The PDK used here is IHP SG13G2 with a modified .lib file: the timing, capacitance and power values were changed, while the .lef, .gds and wire RC files are unchanged. All results below are for the modified .lib, and differ from what the original PDK gives.

## src/rtl/job_sequencer.sv

```systemverilog
// job_sequencer: one-job-at-a-time control FSM in front of the shared
// processing datapath. A job is accepted over a valid/ready port. The FSM
// then waits for the resource grant (or skips that wait when the job is
// flagged fast), runs a PROC phase lasting len+1 cycles, and reports either
// a one-cycle done pulse or a sticky error that is cleared by err_ack.
//
// Ports:
//   clk, rst_n           clock (posedge), asynchronous active-low reset
//   req_valid/req_ready  job request handshake (ready only in IDLE)
//   req_data/len/fast    job payload, PROC length, skip-WAIT flag (captured on accept)
//   res_grant            resource grant from arbiter
//   abort, err_ack       abort current job / acknowledge and clear an error
//   state, counter       FSM state encoding and phase counter
//   busy, done,          status decodes of the state register
//   error_flag
//   err_cause            01 timeout, 10 abort, 00 none
//   job_data             payload of the most recently accepted job
module job_sequencer #(
  parameter int unsigned DATA_W  = 32,
  parameter int unsigned TIMEOUT = 200
) (
  input  logic              clk,
  input  logic              rst_n,
  input  logic              req_valid,
  output logic              req_ready,
  input  logic [DATA_W-1:0] req_data,
  input  logic [7:0]        req_len,
  input  logic              req_fast,
  input  logic              res_grant,
  input  logic              abort,
  input  logic              err_ack,
  output logic [2:0]        state,
  output logic [7:0]        counter,
  output logic              busy,
  output logic              done,
  output logic              error_flag,
  output logic [1:0]        err_cause,
  output logic [DATA_W-1:0] job_data
);

  typedef enum logic [2:0] {
    S_IDLE   = 3'b000,
    S_WAIT   = 3'b001,
    S_ACTIVE = 3'b010,
    S_PROC   = 3'b011,
    S_DONE   = 3'b100,
    S_ERROR  = 3'b101
  } state_t;

  localparam logic [1:0] CAUSE_NONE    = 2'b00;
  localparam logic [1:0] CAUSE_TIMEOUT = 2'b01;
  localparam logic [1:0] CAUSE_ABORT   = 2'b10;

  // Last WAIT cycle before timeout; TIMEOUT <= 256 keeps this within 8 bits.
  localparam logic [7:0] WAIT_LAST = 8'(TIMEOUT - 1);

  state_t            state_q, state_d;
  logic [7:0]        cnt_q, cnt_d;
  logic [1:0]        cause_q, cause_d;
  logic [7:0]        len_q;
  logic [DATA_W-1:0] data_q;
  logic              accept;

  assign accept = (state_q == S_IDLE) && req_valid;

  // The fast flag only steers the accept transition, so it is consumed
  // directly from req_fast rather than kept in a register nobody reads.
  always_comb begin
    state_d = state_q;
    cnt_d   = cnt_q;
    cause_d = cause_q;
    unique case (state_q)
      S_IDLE: begin
        cnt_d = '0;
        if (req_valid) state_d = req_fast ? S_ACTIVE : S_WAIT;
      end
      S_WAIT: begin
        if (abort) begin
          state_d = S_ERROR;
          cause_d = CAUSE_ABORT;
        end else if (res_grant) begin
          state_d = S_ACTIVE;
        end else if (cnt_q == WAIT_LAST) begin
          state_d = S_ERROR;
          cause_d = CAUSE_TIMEOUT;
        end else begin
          cnt_d = cnt_q + 8'd1;
        end
      end
      S_ACTIVE: begin
        if (abort) begin
          state_d = S_ERROR;
          cause_d = CAUSE_ABORT;
        end else if (!res_grant) begin
          state_d = S_WAIT;
          cnt_d   = '0;
        end else begin
          state_d = S_PROC;
          cnt_d   = len_q;
        end
      end
      S_PROC: begin
        if (abort) begin
          state_d = S_ERROR;
          cause_d = CAUSE_ABORT;
        end else if (cnt_q == 8'd0) begin
          state_d = S_DONE;
        end else begin
          cnt_d = cnt_q - 8'd1;
        end
      end
      S_DONE: begin
        state_d = S_IDLE;
        cnt_d   = '0;
      end
      S_ERROR: begin
        if (err_ack) begin
          state_d = S_IDLE;
          cnt_d   = '0;
          cause_d = CAUSE_NONE;
        end
      end
      default: begin
        state_d = S_IDLE;
        cnt_d   = '0;
        cause_d = CAUSE_NONE;
      end
    endcase
  end

  always_ff @(posedge clk or negedge rst_n) begin
    if (!rst_n) begin
      state_q <= S_IDLE;
      cnt_q   <= '0;
      cause_q <= CAUSE_NONE;
      len_q   <= '0;
      data_q  <= '0;
    end else begin
      state_q <= state_d;
      cnt_q   <= cnt_d;
      cause_q <= cause_d;
      if (accept) begin
        len_q  <= req_len;
        data_q <= req_data;
      end
    end
  end

  assign state      = state_q;
  assign counter    = cnt_q;
  assign err_cause  = cause_q;
  assign job_data   = data_q;
  assign req_ready  = (state_q == S_IDLE);
  assign busy       = (state_q == S_WAIT) || (state_q == S_ACTIVE) || (state_q == S_PROC);
  assign done       = (state_q == S_DONE);
  assign error_flag = (state_q == S_ERROR);

endmodule
```

## config.mk

```make
export PLATFORM = ihp-sg13g2
export DESIGN_NAME = job_sequencer
export DESIGN_NICKNAME = d
export VERILOG_FILES = /design/src/rtl/job_sequencer.sv
export SDC_FILE = /design/constraint.sdc
export NUM_CORES = 1
export LEC_CHECK = 0
export BUFFER_PORTS_ARGS = -buffer_cell sg13g2_buf_1
export CORE_UTILIZATION = 30
export DETAILED_ROUTE_END_ITERATION = 8
export GPL_TIMING_DRIVEN = 0
export LIB_FILES = /design/modified/sg13g2_stdcell_typ_1p20V_25C.lib
export SYNTH_ARGS = -nofsm -noshare
export SYNTH_HDL_FRONTEND = slang
export SYNTH_SLANG_ARGS = --single-unit
```

## constraint.sdc

```tcl
create_clock -name clk -period 1.35 [get_ports clk]
set_clock_uncertainty 0.2 [all_clocks]
set_input_delay 0.0675 -clock clk [delete_from_list [all_inputs] [get_ports clk]]
set_output_delay 0.0675 -clock clk [all_outputs]
set_load 0.01 [all_outputs]
```

## ihp-sg13g2_excerpts/config.mk

```make
# Some lines of ihp-sg13g2/config.mk
# A value set with ?= is a default, which the design's own settings replace.
export DONT_USE_CELLS += \
sg13g2_lgcp_1 \
sg13g2_sighold \
sg13g2_slgcp_1 \
sg13g2_dfrbp_2
export IO_PLACER_V ?= Metal2
export IO_PLACER_H ?= Metal3
export MIN_ROUTING_LAYER    ?= Metal2
export MAX_ROUTING_LAYER    ?= Metal5
```

## ihp-sg13g2_excerpts/tech.lef

```lef
# Some lines of ihp-sg13g2/lef/sg13g2_tech.lef
LAYER Metal2
  TYPE ROUTING ;
  DIRECTION VERTICAL ;
  PITCH 0.48 ;
  WIDTH 0.20 ;
END Metal2
LAYER Metal3
  TYPE ROUTING ;
  DIRECTION HORIZONTAL ;
  PITCH 0.42 ;
  WIDTH 0.20 ;
END Metal3
LAYER Metal4
  TYPE ROUTING ;
  DIRECTION VERTICAL ;
  PITCH 0.48 ;
  WIDTH 0.20 ;
END Metal4
LAYER Metal5
  TYPE ROUTING ;
  DIRECTION HORIZONTAL ;
  PITCH 0.42 ;
  WIDTH 0.20 ;
END Metal5
# Some lines of ihp-sg13g2/lef/sg13g2_stdcell.lef
SITE CoreSite
  CLASS CORE ;
  SIZE 0.48 BY 3.78 ;
END CoreSite
```

## ihp-sg13g2_excerpts/setRC.tcl

```tcl
# Some lines of ihp-sg13g2/setRC.tcl
# Resistance in kohm and capacitance in pF, per um of wire. Final timing uses extracted values instead.
set_layer_rc -layer Metal2 -resistance 2.53519E-03 -capacitance 1.69121E-04
set_layer_rc -layer Metal3 -resistance 1.54329E-03 -capacitance 1.82832E-04
set_layer_rc -layer Metal4 -resistance 6.31424E-04 -capacitance 1.66454E-04
set_layer_rc -layer Metal5 -resistance 6.84051E-04 -capacitance 8.57431E-05
set_wire_rc -signal -resistance 2.07259E-03 -capacitance 1.73072E-04
set_wire_rc -clock -resistance 2.48603E-03 -capacitance 1.44812E-04
```

## ihp-sg13g2_excerpts/modified/cells.lib

```liberty
/* modified .lib (not the original values) */
/* An excerpt, not the whole library; the values are the modified ones that the flow read. It holds,
   for a selection of cell families, the type with the most instances after synthesis of run 1. It
   also covers part of the worst setup path after synthesis of run 1. Delay tables are given for
   some arcs of that path, cut to the rows and columns near its slews and loads. The other tables
   are samples, cut to their first index points. Other cells, attributes and tables are omitted. */
/* /design/modified/sg13g2_stdcell_typ_1p20V_25C.lib (modified) */
library (sg13g2_stdcell_typ_1p20V_25C) {
  delay_model : table_lookup;
  capacitive_load_unit (1,pf);
  leakage_power_unit : "1pW";
  time_unit : "1ns";
  voltage_unit : "1V";
  nom_voltage : 1.2;
  power_lut_template (POWER_7x7ds1) {
    variable_1 : input_transition_time;
    variable_2 : total_output_net_capacitance;
  }
  lu_table_template (TIMING_DELAY_7x7ds1) {
    variable_1 : input_net_transition;
    variable_2 : total_output_net_capacitance;
  }
  power_lut_template (passive_POWER_7x1ds1) {
    variable_1 : input_transition_time;
  }
  cell (sg13g2_a21oi_1) {
    area : 9.072;
    cell_leakage_power : 192.321;
    pin (Y) {
      direction : "output";
      function : "!((A1*A2)+B1)";
      timing () {
        related_pin : "A1";
        timing_sense : negative_unate;
        timing_type : combinational;
        cell_rise (TIMING_DELAY_7x7ds1) {
          index_1 ("0.0186, 0.0966, 0.174");
          index_2 ("0.001, 0.0234, 0.039");
          values ( \
            "0.0558231, 0.212657, 0.319796", \
            "0.0864509, 0.251283, 0.358927", \
            "0.103217, 0.283758, 0.392771" \
          );
        }
      }
    }
    pin (A1) {
      direction : "input";
      capacitance : 0.00364684;
    }
    pin (A2) {
      direction : "input";
      capacitance : 0.00368988;
    }
    pin (B1) {
      direction : "input";
      capacitance : 0.00348273;
    }
  }
  cell (sg13g2_and2_1) {
    area : 9.072;
    cell_leakage_power : 178.893;
    pin (X) {
      direction : "output";
      function : "(A*B)";
    }
    pin (A) {
      direction : "input";
      capacitance : 0.0021866;
    }
    pin (B) {
      direction : "input";
      capacitance : 0.00218106;
    }
  }
  cell (sg13g2_and4_1) {
    area : 14.5152;
    pin (X) {
      direction : "output";
      function : "(A*B*C*D)";
      timing () {
        related_pin : "C";
        timing_sense : positive_unate;
        timing_type : combinational;
        cell_rise (TIMING_DELAY_7x7ds1) {
          index_1 ("0.0186, 0.0966");
          index_2 ("0.001, 0.0234");
          values ( \
            "0.175023, 0.282371", \
            "0.211541, 0.319261" \
          );
        }
        cell_fall (TIMING_DELAY_7x7ds1) {
          index_1 ("0.0186, 0.0966");
          index_2 ("0.001, 0.0234");
          values ( \
            "0.0941532, 0.169763", \
            "0.14412, 0.220723" \
          );
        }
      }
      timing () {
        related_pin : "D";
        timing_sense : positive_unate;
        timing_type : combinational;
        cell_rise (TIMING_DELAY_7x7ds1) {
          index_1 ("0.0186, 0.0966");
          index_2 ("0.001, 0.0234");
          values ( \
            "0.180173, 0.287044", \
            "0.216229, 0.323594" \
          );
        }
      }
    }
    pin (A) {
      direction : "input";
      capacitance : 0.002038;
    }
    pin (B) {
      direction : "input";
      capacitance : 0.00214638;
    }
    pin (C) {
      direction : "input";
      capacitance : 0.00214242;
    }
    pin (D) {
      direction : "input";
      capacitance : 0.00214927;
    }
  }
  cell (sg13g2_buf_1) {
    area : 7.2576;
    cell_leakage_power : 104.801;
    pin (X) {
      direction : "output";
      function : "A";
    }
    pin (A) {
      direction : "input";
      capacitance : 0.002535;
    }
  }
  cell (sg13g2_buf_16) {
    area : 45.36;
    pin (X) {
      direction : "output";
      function : "A";
      timing () {
        related_pin : "A";
        timing_sense : positive_unate;
        timing_type : combinational;
        cell_rise (TIMING_DELAY_7x7ds1) {
          index_1 ("0.0966, 0.174");
          index_2 ("0.001, 0.3744, 0.624");
          values ( \
            "0.104843, 0.189029, 0.238273", \
            "0.132189, 0.218633, 0.267659" \
          );
        }
      }
    }
    pin (A) {
      direction : "input";
      capacitance : 0.0190959;
    }
  }
  cell (sg13g2_dfrbpq_1) {
    area : 48.9888;
    cell_leakage_power : 898.508;
    pin (Q) {
      direction : "output";
      function : "IQ";
      timing () {
        related_pin : "CLK";
        timing_sense : non_unate;
        timing_type : rising_edge;
        cell_rise (TIMING_DELAY_7x7ds1) {
          index_1 ("0.0186, 0.0966");
          index_2 ("0.0234, 0.039");
          values ( \
            "0.186107, 0.222492", \
            "0.21815, 0.254633" \
          );
        }
      }
    }
    pin (CLK) {
      direction : "input";
      capacitance : 0.00310204;
      internal_power () {
        rise_power (passive_POWER_7x1ds1) {
          index_1 ("0.0186, 0.0966");
          values ( \
            "0.0143608, 0.0138587" \
          );
        }
      }
    }
    pin (D) {
      direction : "input";
      capacitance : 0.00158997;
    }
    pin (RESET_B) {
      direction : "input";
      capacitance : 0.00569706;
    }
    ff (IQ,IQN) {
      clear : "RESET_B'";
      clocked_on : "CLK";
      next_state : "D";
    }
  }
  cell (sg13g2_inv_1) {
    area : 5.4432;
    cell_leakage_power : 110.886;
    pin (Y) {
      direction : "output";
      function : "!(A)";
      timing () {
        related_pin : "A";
        timing_sense : negative_unate;
        timing_type : combinational;
        cell_rise (TIMING_DELAY_7x7ds1) {
          index_1 ("0.0186, 0.0966");
          index_2 ("0.001, 0.0234");
          values ( \
            "0.0203591, 0.0840479", \
            "0.0394351, 0.126105" \
          );
        }
      }
    }
    pin (A) {
      direction : "input";
      capacitance : 0.00263805;
    }
  }
  cell (sg13g2_mux2_1) {
    area : 18.144;
    cell_leakage_power : 278.363;
    pin (X) {
      direction : "output";
      function : "(!S*A0)+(S*A1)";
      timing () {
        related_pin : "A0";
        timing_sense : positive_unate;
        timing_type : combinational;
        cell_rise (TIMING_DELAY_7x7ds1) {
          index_1 ("0.0186, 0.0966");
          index_2 ("0.001, 0.0234, 0.039");
          values ( \
            "0.0777625, 0.147273, 0.190965", \
            "0.112718, 0.182556, 0.226343" \
          );
        }
      }
      internal_power () {
        related_pin : "S";
        rise_power (POWER_7x7ds1) {
          index_1 ("0.0186, 0.0966");
          index_2 ("0.001, 0.0234, 0.039");
          values ( \
            "0.0149767, 0.0156047, 0.01565", \
            "0.014826, 0.0154221, 0.0155185" \
          );
        }
      }
    }
    pin (A0) {
      direction : "input";
      capacitance : 0.00364252;
    }
    pin (A1) {
      direction : "input";
      capacitance : 0.00377884;
    }
    pin (S) {
      direction : "input";
      capacitance : 0.00661591;
    }
  }
  cell (sg13g2_nand2_1) {
    area : 7.2576;
    cell_leakage_power : 102.369;
    pin (Y) {
      direction : "output";
      function : "!(A*B)";
    }
    pin (A) {
      direction : "input";
      capacitance : 0.00386715;
    }
    pin (B) {
      direction : "input";
      capacitance : 0.00399068;
    }
  }
  cell (sg13g2_nand3_1) {
    area : 9.072;
    pin (Y) {
      direction : "output";
      function : "!(A*B*C)";
      timing () {
        related_pin : "C";
        timing_sense : negative_unate;
        timing_type : combinational;
        cell_fall (TIMING_DELAY_7x7ds1) {
          index_1 ("0.0186, 0.0966, 0.174");
          index_2 ("0.001, 0.0234");
          values ( \
            "0.051436, 0.173262", \
            "0.0746036, 0.201387", \
            "0.0899001, 0.225165" \
          );
        }
      }
    }
    pin (A) {
      direction : "input";
      capacitance : 0.00385889;
    }
    pin (B) {
      direction : "input";
      capacitance : 0.00403272;
    }
    pin (C) {
      direction : "input";
      capacitance : 0.00399209;
    }
  }
  cell (sg13g2_nor2_1) {
    area : 7.2576;
    cell_leakage_power : 140.141;
    pin (Y) {
      direction : "output";
      function : "!(A+B)";
      timing () {
        related_pin : "A";
        timing_sense : negative_unate;
        timing_type : combinational;
        cell_rise (TIMING_DELAY_7x7ds1) {
          index_1 ("0.0186, 0.0966");
          index_2 ("0.001, 0.0234");
          values ( \
            "0.0369142, 0.152167", \
            "0.0577373, 0.179555" \
          );
        }
      }
    }
    pin (A) {
      direction : "input";
      capacitance : 0.00301027;
    }
    pin (B) {
      direction : "input";
      capacitance : 0.00288987;
    }
  }
  cell (sg13g2_o21ai_1) {
    area : 9.072;
    cell_leakage_power : 117.775;
    pin (Y) {
      direction : "output";
      function : "!((A1+A2)*B1)";
      timing () {
        related_pin : "A2";
        timing_sense : negative_unate;
        timing_type : combinational;
        cell_rise (TIMING_DELAY_7x7ds1) {
          index_1 ("0.0186, 0.0966");
          index_2 ("0.001, 0.0234, 0.039");
          values ( \
            "0.0871409, 0.322382, 0.482367", \
            "0.130967, 0.375468, 0.535977" \
          );
        }
      }
      internal_power () {
        related_pin : "B1";
        rise_power (POWER_7x7ds1) {
          index_1 ("0.0186, 0.0966");
          index_2 ("0.001, 0.0234");
          values ( \
            "0.00279635, 0.00364434", \
            "0.00254311, 0.00325461" \
          );
        }
      }
    }
    pin (A1) {
      direction : "input";
      capacitance : 0.00418072;
    }
    pin (A2) {
      direction : "input";
      capacitance : 0.00414234;
    }
    pin (B1) {
      direction : "input";
      capacitance : 0.00397994;
    }
  }
  cell (sg13g2_or2_1) {
    area : 9.072;
    cell_leakage_power : 103.406;
    pin (X) {
      direction : "output";
      function : "(A+B)";
      timing () {
        related_pin : "A";
        timing_sense : positive_unate;
        timing_type : combinational;
        cell_rise (TIMING_DELAY_7x7ds1) {
          index_1 ("0.0186, 0.0966");
          index_2 ("0.001, 0.0234, 0.039");
          values ( \
            "0.0496027, 0.10766, 0.145881", \
            "0.0823068, 0.140825, 0.179092" \
          );
        }
      }
    }
    pin (A) {
      direction : "input";
      capacitance : 0.00219719;
    }
    pin (B) {
      direction : "input";
      capacitance : 0.00204444;
    }
  }
  cell (sg13g2_xnor2_1) {
    area : 14.5152;
    cell_leakage_power : 167.5;
    pin (Y) {
      direction : "output";
      function : "!(A^B)";
      timing () {
        related_pin : "A";
        timing_sense : non_unate;
        timing_type : combinational;
        cell_rise (TIMING_DELAY_7x7ds1) {
          index_1 ("0.0186, 0.0966, 0.174");
          index_2 ("0.001, 0.0234");
          values ( \
            "0.0565719, 0.193872", \
            "0.0852153, 0.227326", \
            "0.103009, 0.256222" \
          );
        }
      }
    }
    pin (A) {
      direction : "input";
      capacitance : 0.00500339;
    }
    pin (B) {
      direction : "input";
      capacitance : 0.0045286;
    }
  }
}
```

(results with the modified .lib)
### Word-level counts from Yosys, hierarchy flattened

Cells that the tools add are included.

| word-level totals | value |
|---|---|
| bits of input ports | 47 |
| output and inout bits | 49 |
| register bits after elaboration | 53 |

| operators by class | value |
|---|---|
| bitwise logic cells | 1 |
| reductions and logical operators | 10 |
| add/subtract/negate cells | 2 |
| eq/ne operators | 19 |
| multiplexer cells | 26 |

Operators by type and width:

| kind | number |
|---|---|
| 2-to-1 mux 8 bit | 8 |
| one-hot mux 8 bit (4 select lines) | 1 |
| 2-to-1 mux 3 bit | 8 |
| inequality test 2 bit, second input constant | 8 |
| one-hot mux 3 bit (5 select lines) | 1 |
| 2-to-1 mux 2 bit | 7 |
| inequality test 3 bit, second input constant | 3 |
| adder 8 x 1 -> 8 bit, second input constant | 1 |
| equality test 8 bit, second input constant | 1 |
| logical NOT 8 bit | 1 |
| one-hot mux 2 bit (4 select lines) | 1 |
| subtractor 8 x 1 -> 8 bit, second input constant | 1 |
| AND reduction 7 bit | 1 |
| equality test 3 x 2 -> 1 bit, second input constant | 2 |
| equality test 3 bit, second input constant | 2 |
| AND reduction 5 bit | 1 |
| inequality test 4 bit, second input constant | 1 |
| AND reduction 4 bit | 1 |
| OR reduction 2 bit | 2 |
| equality test 3 x 1 -> 1 bit, second input constant | 1 |
| logical NOT 3 bit | 1 |
| logical OR 1 bit | 2 |
| inequality test 2 x 1 -> 1 bit, second input constant | 1 |
| logical AND 1 bit | 1 |
| NOT 1 bit | 1 |

### Depth between registers and ports, before layout

Gate-level depths: netlist of run 1.

| logic depth | value |
|---|---|
| word-level depth | 5 |
| depth in mapped cells | 9 |
| gate-level depth less buffers | 6 |

### Worst setup path after synthesis of run 1

No wires, ideal clock.

| timing | value |
|---|---|
| path kind | reg2reg |
| start point | register cnt_q[0], in the netlist counter[0] |
| end point | register cnt_q[7], in the netlist counter[7] |
| arrival | 1.198 ns |
| setup slack | -0.160 ns |
| library setup time | 0.111 ns |
| cell stages (with the launch flop) | 8 |
| data required time | 1.039 ns |
| clock period less this slack | 1.510 ns |
| path through | dfrbpq_1 > buf_16 > and4_1 > and4_1 > nand3_1 > and4_1 > o21ai_1 > o21ai_1 |

| on the way | value |
|---|---|
| word-level cells in the longest chain between the ends | 5 |
| elaborated cells on any way between the ends | 13 |
| those cells by class | add/sub (2); eq/ne (3); mux (6); reduce/logical (2) |

RTL lines:

| item | RTL line | text |
|---|---|---|
| start, declared | 58 | `logic [7:0] cnt_q, cnt_d;` |
| start signal, assigned | 140 | `cnt_q <= cnt_d;` |
| adder 8 x 1 -> 8 bit | 87 | `cnt_d = cnt_q + 8'd1;` |
| 2-to-1 mux 8 bit | 83 | `end else if (cnt_q == WAIT_LAST) begin` |
| 2-to-1 mux 8 bit | 81 | `end else if (res_grant) begin` |
| 2-to-1 mux 8 bit | 78 | `if (abort) begin` |
| one-hot mux 8 bit (4 select lines) | 72 | `unique case (state_q)` |

Parallel ways exist; a longest one is shown, timed or not. The select of a mux whose other input is x is not followed.
A chain may end at the register's enable or synchronous reset.

### Worst setup path in the final report of run 1

| timing | value |
|---|---|
| start point | register state_q[2], in the netlist state[2] |
| end point | register cnt_q[5], in the netlist counter[5] |

| on the way | value |
|---|---|
| word-level cells in the longest chain between the ends | 3 |
| elaborated cells on any way between the ends | 13 |
| those cells by class | eq/ne (11); mux (1); reduce/logical (1) |

RTL lines:

| item | RTL line | text |
|---|---|---|
| start, declared | 57 | `state_t state_q, state_d;` |
| start signal, assigned | 139 | `state_q <= state_d;` |
| equality test 3 x 2 -> 1 bit (tied with other cells) | 72 |  |
| inequality test 2 bit (no source line) | -- |  |
| AND reduction 7 bit (no source line) | -- |  |

Parallel ways exist; a longest one is shown, timed or not.

### Use of the excerpt's cells after synthesis of run 1

Cells by type:

| cell type | number | area of all instances (um^2) |
|---|---|---|
| dfrbpq_1 | 53 | 2596.4 |
| mux2_1 | 41 | 743.9 |
| o21ai_1 | 27 | 244.9 |
| nor2_1 | 21 | 152.4 |
| a21oi_1 | 10 | 90.7 |
| nand2_1 | 9 | 65.3 |
| and2_1 | 6 | 54.4 |
| nand3_1 | 6 | 54.4 |
| buf_1 | 6 | 43.5 |
| inv_1 | 6 | 32.7 |
| and4_1 | 4 | 58.1 |
| buf_16 | 1 | 45.4 |
| xnor2_1 | 1 | 14.5 |
| or2_1 | 1 | 9.1 |
| other types (12) | 36 | 418.8 |
| all cells | 228 | 4624.6 |

### Worst setup path after synthesis of run 1, arc by arc

No wires, ideal clock.

| start of the path | value |
|---|---|
| path kind | reg2reg |
| clock arrival at the launching flip-flop | 0.0000 ns |

Arc by arc:

| cell type | timing arc | edges | input slew (ns) | load (pF) | arc delay (ns) | output arrival (ns) |
|---|---|---|---|---|---|---|
| dfrbpq_1 | CLK -> Q | rise -> rise | 0.0000 | 0.0294 | 0.1925 | 0.1925 |
| buf_16 | A -> X | rise -> rise | 0.1069 | 0.0379 | 0.1168 | 0.3093 |
| and4_1 | C -> X | rise -> rise | 0.0307 | 0.0022 | 0.1864 | 0.4957 |
| and4_1 | D -> X | rise -> rise | 0.0484 | 0.0112 | 0.2428 | 0.7385 |
| nand3_1 | C -> Y | rise -> fall | 0.0922 | 0.0059 | 0.1011 | 0.8396 |
| and4_1 | C -> X | fall -> fall | 0.0802 | 0.0039 | 0.1435 | 0.9831 |
| o21ai_1 | A2 -> Y | fall -> rise | 0.0358 | 0.0041 | 0.1295 | 1.1126 |
| o21ai_1 | B1 -> Y | rise -> fall | 0.1181 | 0.0016 | 0.0858 | 1.1985 |

| end of the path | value |
|---|---|
| arrival | 1.1985 ns |
| data required time | 1.0388 ns |
| setup slack | -0.1597 ns |

(results with the modified .lib)
==> metrics.txt, run 1 <==
run status finished, violations left; failing checks negative setup slack; max_cap viols 0; routed vias 2409; WL final 11500 µm; I/O Buffers 95; vias in the first global route 2498; Final Hold Fails 0; Seq pwr share 47.2%; wl on Metal2 6180 µm; Vias/cell 5.56; worst slack at placement -579 ps; switching power 2.08 mW; WP data arrival 1430 ps; Mean Syn Cell Area 20.3 µm²; HPWL Detailed 8080 µm; row cnt 32; # H-tree levels 3; WP data required 1320 ps; number of DRC markers in iteration 0 190; reg2reg start state[2]; wire per inst 26.6 µm; Comb pwr share 44.2%; Unique masters post-synth 26; Pwr per Cell Area 1290 mW/mm²; drt first pass iters 4; Main synth FF type dfrbpq_1; clock transition at the registers of the reported paths 60 ps; Tot GR Track Use 5.99%; Finished Core Util 48.3%; Max rail drop VDD 0.0156 V; Initial Util 30.9%; post-route minimum period 1470 ps; share of post-route cells with drive strength above 1 16.9%; count of pins over their slew limit 0; # IOs 96; Reg2Reg Setup Slack -120 ps; die height 159 µm; Fin Hold WS 43.3 ps; hold depth 3; fmax 682 MHz; placed cell areas 0.00548 mm²; RePlAce Congestion 0.558; Hold/Removal Path Class in -> reg; CTS tree done; Slew headroom 88.8%; Worst Setup EP counter[5]; r2r worst-path depth 10; Design Area, Final 0.00723 mm²; Final Setup Violations 50; first-pass GRT wire length 17200 µm; YS warnings 1; area leader, netlist dfrbpq_1; clk buf depth 2; nets@finish 479; max-fanout violation count 0; crit path launch state[2]; Antenna Cells 0; Static Leak 549 nW; Yosys top cell area share 56.1%; endpoint type of the worst setup path flop; antenna violations before repair 0; Synth Register Bits 53; switch share 22.3%; Setup WS post-layout -116 ps; Antenna Nets Post-Route 0; Worst Setup Start Kind flop; syn nets 275; pin count of the biggest net entering global routing 9; Die Area 0.0253 mm²; Die W 159 µm; mapped cell area 0.00462 mm²; Synth top cells by count dfrbpq_1, mux2_1, o21ai_1; RSZ-0062 raised after global routing true; Tapcell Cnt 0; Remaining DRCs 0; cell with the most instances after synthesis dfrbpq_1; setup TNS -1630 ps; Worst-Margin Slew 282 ps; fin crit share 109%; P&R area growth vs syn 56.3%; Area contributors post-synth dfrbpq_1, mux2_1, o21ai_1; gr ovfl total 0; Syn Inst Count 228; Critical Path Fanout Max 7; FF-to-FF End counter[5]; kind of critical path reg -> reg; Clk pwr share 8.6%; Num CTS Buffers 9; Clock Tree Root buf_4; Int Power 7.24 mW; routed wl Metal3 5170 µm; Clk Latency, worst-skew pair 280 ps; Metal4 wire len 183 µm; core area 0.0150 mm²; Clock Sinks 53; sequential area share after synthesis 56.1%
[registers in the layout (all words and copies together), names as in the netlist]
register / flops
job_data: 32
state: 3
err_cause: 2
counter: 8
len_q: 8
[cell families after synthesis]
| logic type | count (synthesis) | synth area share (%) |
|---|---|---|
| AND/OR/NAND/NOR | 68 | 13.4 |
| flip-flops | 53 | 56.1 |
| AO/OA/AOI/OAI | 47 | 9.72 |
| multiplexers | 41 | 16.1 |
| buffers and inverters | 17 | 4.04 |
| XOR/XNOR | 2 | 0.628 |
[repair_timing]
item / in CTS / in global routing
hold buffers: 45 / 0
setup buffers: 17 / 19
setup endpoints to repair: 63 / 44
pin swaps: 23 / 14
endpoints found under the hold margin: 47 / 0
gates resized for setup: 43 / 46
cloned: 0 / 0
[worst max-delay path, stage by stage, from the launching register on]
cell and delay [ps]:
dfrbpq_2 180, buf_8 90, buf_16 80, nand2b_1 80, nor2_2 40, a22oi_1 100, nand3_1 120, buf_8 140
buf_1 80, o21ai_1 150, o21ai_1 100
[how the worst min path moves through the flow]
stage,startpoint,endpoint,slack (ps)
after floorplan,rst_n,counter[1],-50
after global placement,req_data[8],job_data[8],60
after detailed placement,req_len[4],len_q[4],60
after CTS,abort,state[2],7
after global routing,abort,state[1],40
final,abort,state[2],40
[layout make-up]
cell class                      count  area (µm²)
Timing Repair Buffer              194        2230
Multi-Input combinational cell    158        1910
Fill cell                         835        7750
Clock buffer                       12         158
Sequential cell                    53        2610
Buffer                             10         292
Inverter                            6        34.5
[stage by stage]
| stage | power [mW] | std cells |
|---|---|---|
| global route | 9.70 | 433 |
| floorplan | 6.36 | 228 |
| global placement | 7.18 | 323 |
| CTS | 8.66 | 416 |
| finish | 9.32 | 433 |
| detailed placement | 7.30 | 343 |
[cells in the final DEF, fill, tap and decap left out, types with 2 or more instances in the layout]
| master | netlist | layout |
|---|---|---|
| a21oi_1 | 10 | 9 |
| a22oi_1 | 8 | 8 |
| and2_1 | 6 | 5 |
| and4_1 | 4 | 3 |
| buf_1 | 6 | 125 |
| buf_16 | 1 | 10 |
| buf_2 | 2 | 11 |
| buf_4 | 0 | 12 |
| buf_8 | 2 | 13 |
| dfrbpq_1 | 53 | 44 |
| dfrbpq_2 | 0 | 9 |
| dlygate4sd3_1 | 0 | 45 |
| inv_1 | 6 | 5 |
| mux2_1 | 41 | 41 |
| nand2_1 | 9 | 6 |
| nand2_2 | 0 | 3 |
| nand2b_1 | 3 | 3 |
| nand3_1 | 6 | 6 |
| nand3b_1 | 2 | 2 |
| nor2_1 | 21 | 18 |
| nor2_2 | 0 | 3 |
| nor2b_1 | 5 | 4 |
| nor3_1 | 8 | 4 |
| nor3_2 | 2 | 6 |
| o21ai_1 | 27 | 27 |
[power by group through the flow]
stage	sequential (mW)	combinational [mW]	clock [mW]
finish	4.39	4.12	0.804
detailed placement	4.39	2.91	0
floorplan	4.47	1.89	0
CTS	4.38	3.44	0.839
global route	4.45	4.36	0.887
global placement	4.42	2.77	0
[metal layers]
metal	vias up	global-route usage, %	part of all wire (%)
Metal1	1267	-	-
Metal2	1087	14.9	54
Metal3	55	9.71	45
Metal4	0	0	1.6
Metal5	-	0	0
No activity file was read; power rests on OpenSTA's default activity.
==> inputs of run 2 (changes only) <==
--- a/config.mk
+++ b/config.mk
@@ -10,6 +10,7 @@
 export DETAILED_ROUTE_END_ITERATION = 8
 export GPL_TIMING_DRIVEN = 0
 export LIB_FILES = /design/modified/sg13g2_stdcell_typ_1p20V_25C.lib
+export SETUP_SLACK_MARGIN = 0.2
 export SYNTH_ARGS = -nofsm -noshare
 export SYNTH_HDL_FRONTEND = slang
 export SYNTH_SLANG_ARGS = --single-unit
(results with the modified .lib)
==> metrics.txt, run 2 (synthesized netlist as in run 1, its figures left out) <==
Slew headroom 88.2%; nets@finish 481; Clock Sinks 53; Antenna Cells 0; Largest register FFs 32; Final Hold Fails 7; WL final 11700 µm; RSZ-0062 raised after global routing true; number of DRC markers in iteration 0 151; Clock Tree Root buf_4; clock transition at the registers of the reported paths 70 ps; Tot GR Track Use 6.14%; endpoint type of the worst setup path flop; die height 159 µm; Die W 159 µm; fmax 638 MHz; Critical Path Fanout Max 5; Vias/cell 5.46; wire per inst 26.6 µm; Critical Path Max Stage Delay 240 ps; CP Cell Sequence buf_16 -> buf_16 -> and4_1 -> and4_1 -> nand3_1 -> and4_1 -> o21ai_1 -> o21ai_1; WP data arrival 1540 ps; core area 0.0150 mm²; wl on Metal2 6340 µm; Antenna Nets Post-Route 0; Tapcell Cnt 0; CTS tree done; Die Area 0.0253 mm²; Worst-Margin Slew 297 ps; most common cell after layout, fill and taps aside buf_1; clk buf depth 2; antenna violations before repair 0; Hold/Removal Path Class in -> async; share of post-route cells with drive strength above 1 16.4%; # H-tree levels 3; Max rail drop VDD 0.0132 V; setup TNS -1640 ps; HPWL Detailed 8010 µm; count of pins over their slew limit 0; fillers 830; max_cap viols 0; first-pass GRT wire length 17700 µm; vias in the first global route 2554; Initial Util 30.9%; WP data required 1320 ps; Worst Setup Start Kind flop; fin crit share 116%; Remaining DRCs 0; failing checks negative hold slack, negative setup slack; Pwr per Cell Area 1290 mW/mm²; RePlAce Congestion 0.552; P&R area growth vs syn 58.1%; FF-to-FF End counter[7]; reg2reg start counter[0]; r2r worst-path depth 8; run status finished, violations left; Num CTS Buffers 9; kind of critical path reg -> reg; routed vias 2396; row cnt 32; Setup WS post-layout -217 ps; gr ovfl total 0; max-fanout violation count 0; CP max stage cell and4_1; Crit path top cell by count and4_1; pin count of the biggest net entering global routing 9; Metal4 wire len 271 µm; # IOs 96; drt first pass iters 4; Final Setup Violations 20; Design Area, Final 0.00731 mm²; I/O Buffers 95; routed wl Metal3 5060 µm; Static Leak 546 nW; Reg2Reg Setup Slack -220 ps; Clk Latency, worst-skew pair 280 ps; post-route minimum period 1570 ps; placed cell areas 0.00552 mm²; Fin Hold WS -7.01 ps; most frequent cells in the layout buf_1, dfrbpq_1, dlygate4sd3_1
[run 2: changes by cell type in the layout (fill, tap and decap cells not counted), sizes merged]
cell and change:
buf +6
[run 2: stage by stage]
step	hold WS (ps)	std cells	utilization [%]	worst slack, ps	power (mW)
after floorplan	-51.0	228	-	-60.8	6.39
after global placement	61.9	323	35.9	-643	7.21
after detailed placement	63.7	343	36.8	-563	7.33
after CTS	11.5	428	47.5	-214	9.23
after global routing	26.5	439	48.8	-301	9.82
final	-7.01	439	48.8	-217	9.44
[run 2: worst max path at each step]
stage | startpoint | to | slack, ps | cells past startpoint
2_1_floorplan | counter[0] | counter[7] | -60 | 7
3_3_place_gp | rst_n | state[1] | -640 | 1
3_5_place_dp | counter[0] | counter[7] | -560 | 10
4_1_cts | counter[0] | counter[6] | -210 | 8
5_1_grt | counter[0] | counter[6] | -300 | 8
6_report | counter[0] | counter[7] | -220 | 8
[run 2: layer usage]
layer / part of all wire (%) / GRT usage, % / vias to the layer above
Metal1: - / - / 1276
Metal2: 54 / 15.6 / 1067
Metal3: 43 / 9.59 / 53
Metal4: 2.3 / 0.0533 / 0
Metal5: 0 / 0 / -
[run 2: where the power goes]
| group | internal [mW] | total [mW] | switching (mW) |
|---|---|---|---|
| logic | 2.82 | 4.21 | 1.40 |
| registers | 4.04 | 4.36 | 0.315 |
| clock network | 0.485 | 0.863 | 0.378 |
[run 2: critical path, delay by kind of cell (launching register included)]
family          cells  cell delay [ps]
simple gates        4              660
flops               1              190
buf+inv             2              150
compound gates      2              270
[run 2: layout make-up]
class                           instances  area (µm²)  area share (%)
Timing Repair Buffer                  195        2280            31.2
Sequential cell                        53        2600            35.6
Clock buffer                           16         187            2.56
Buffer                                 11         316            4.32
Inverter                                6        36.3           0.496
Multi-Input combinational cell        158        1890            25.8
[run 2: what timing repair did]
action,in CTS,in global routing
setup endpoints to repair,65,57
resized for setup,67,9
hold endpoints to repair,46,0
hold buffers,45,0
setup buffers,24,11
pin swaps,17,9
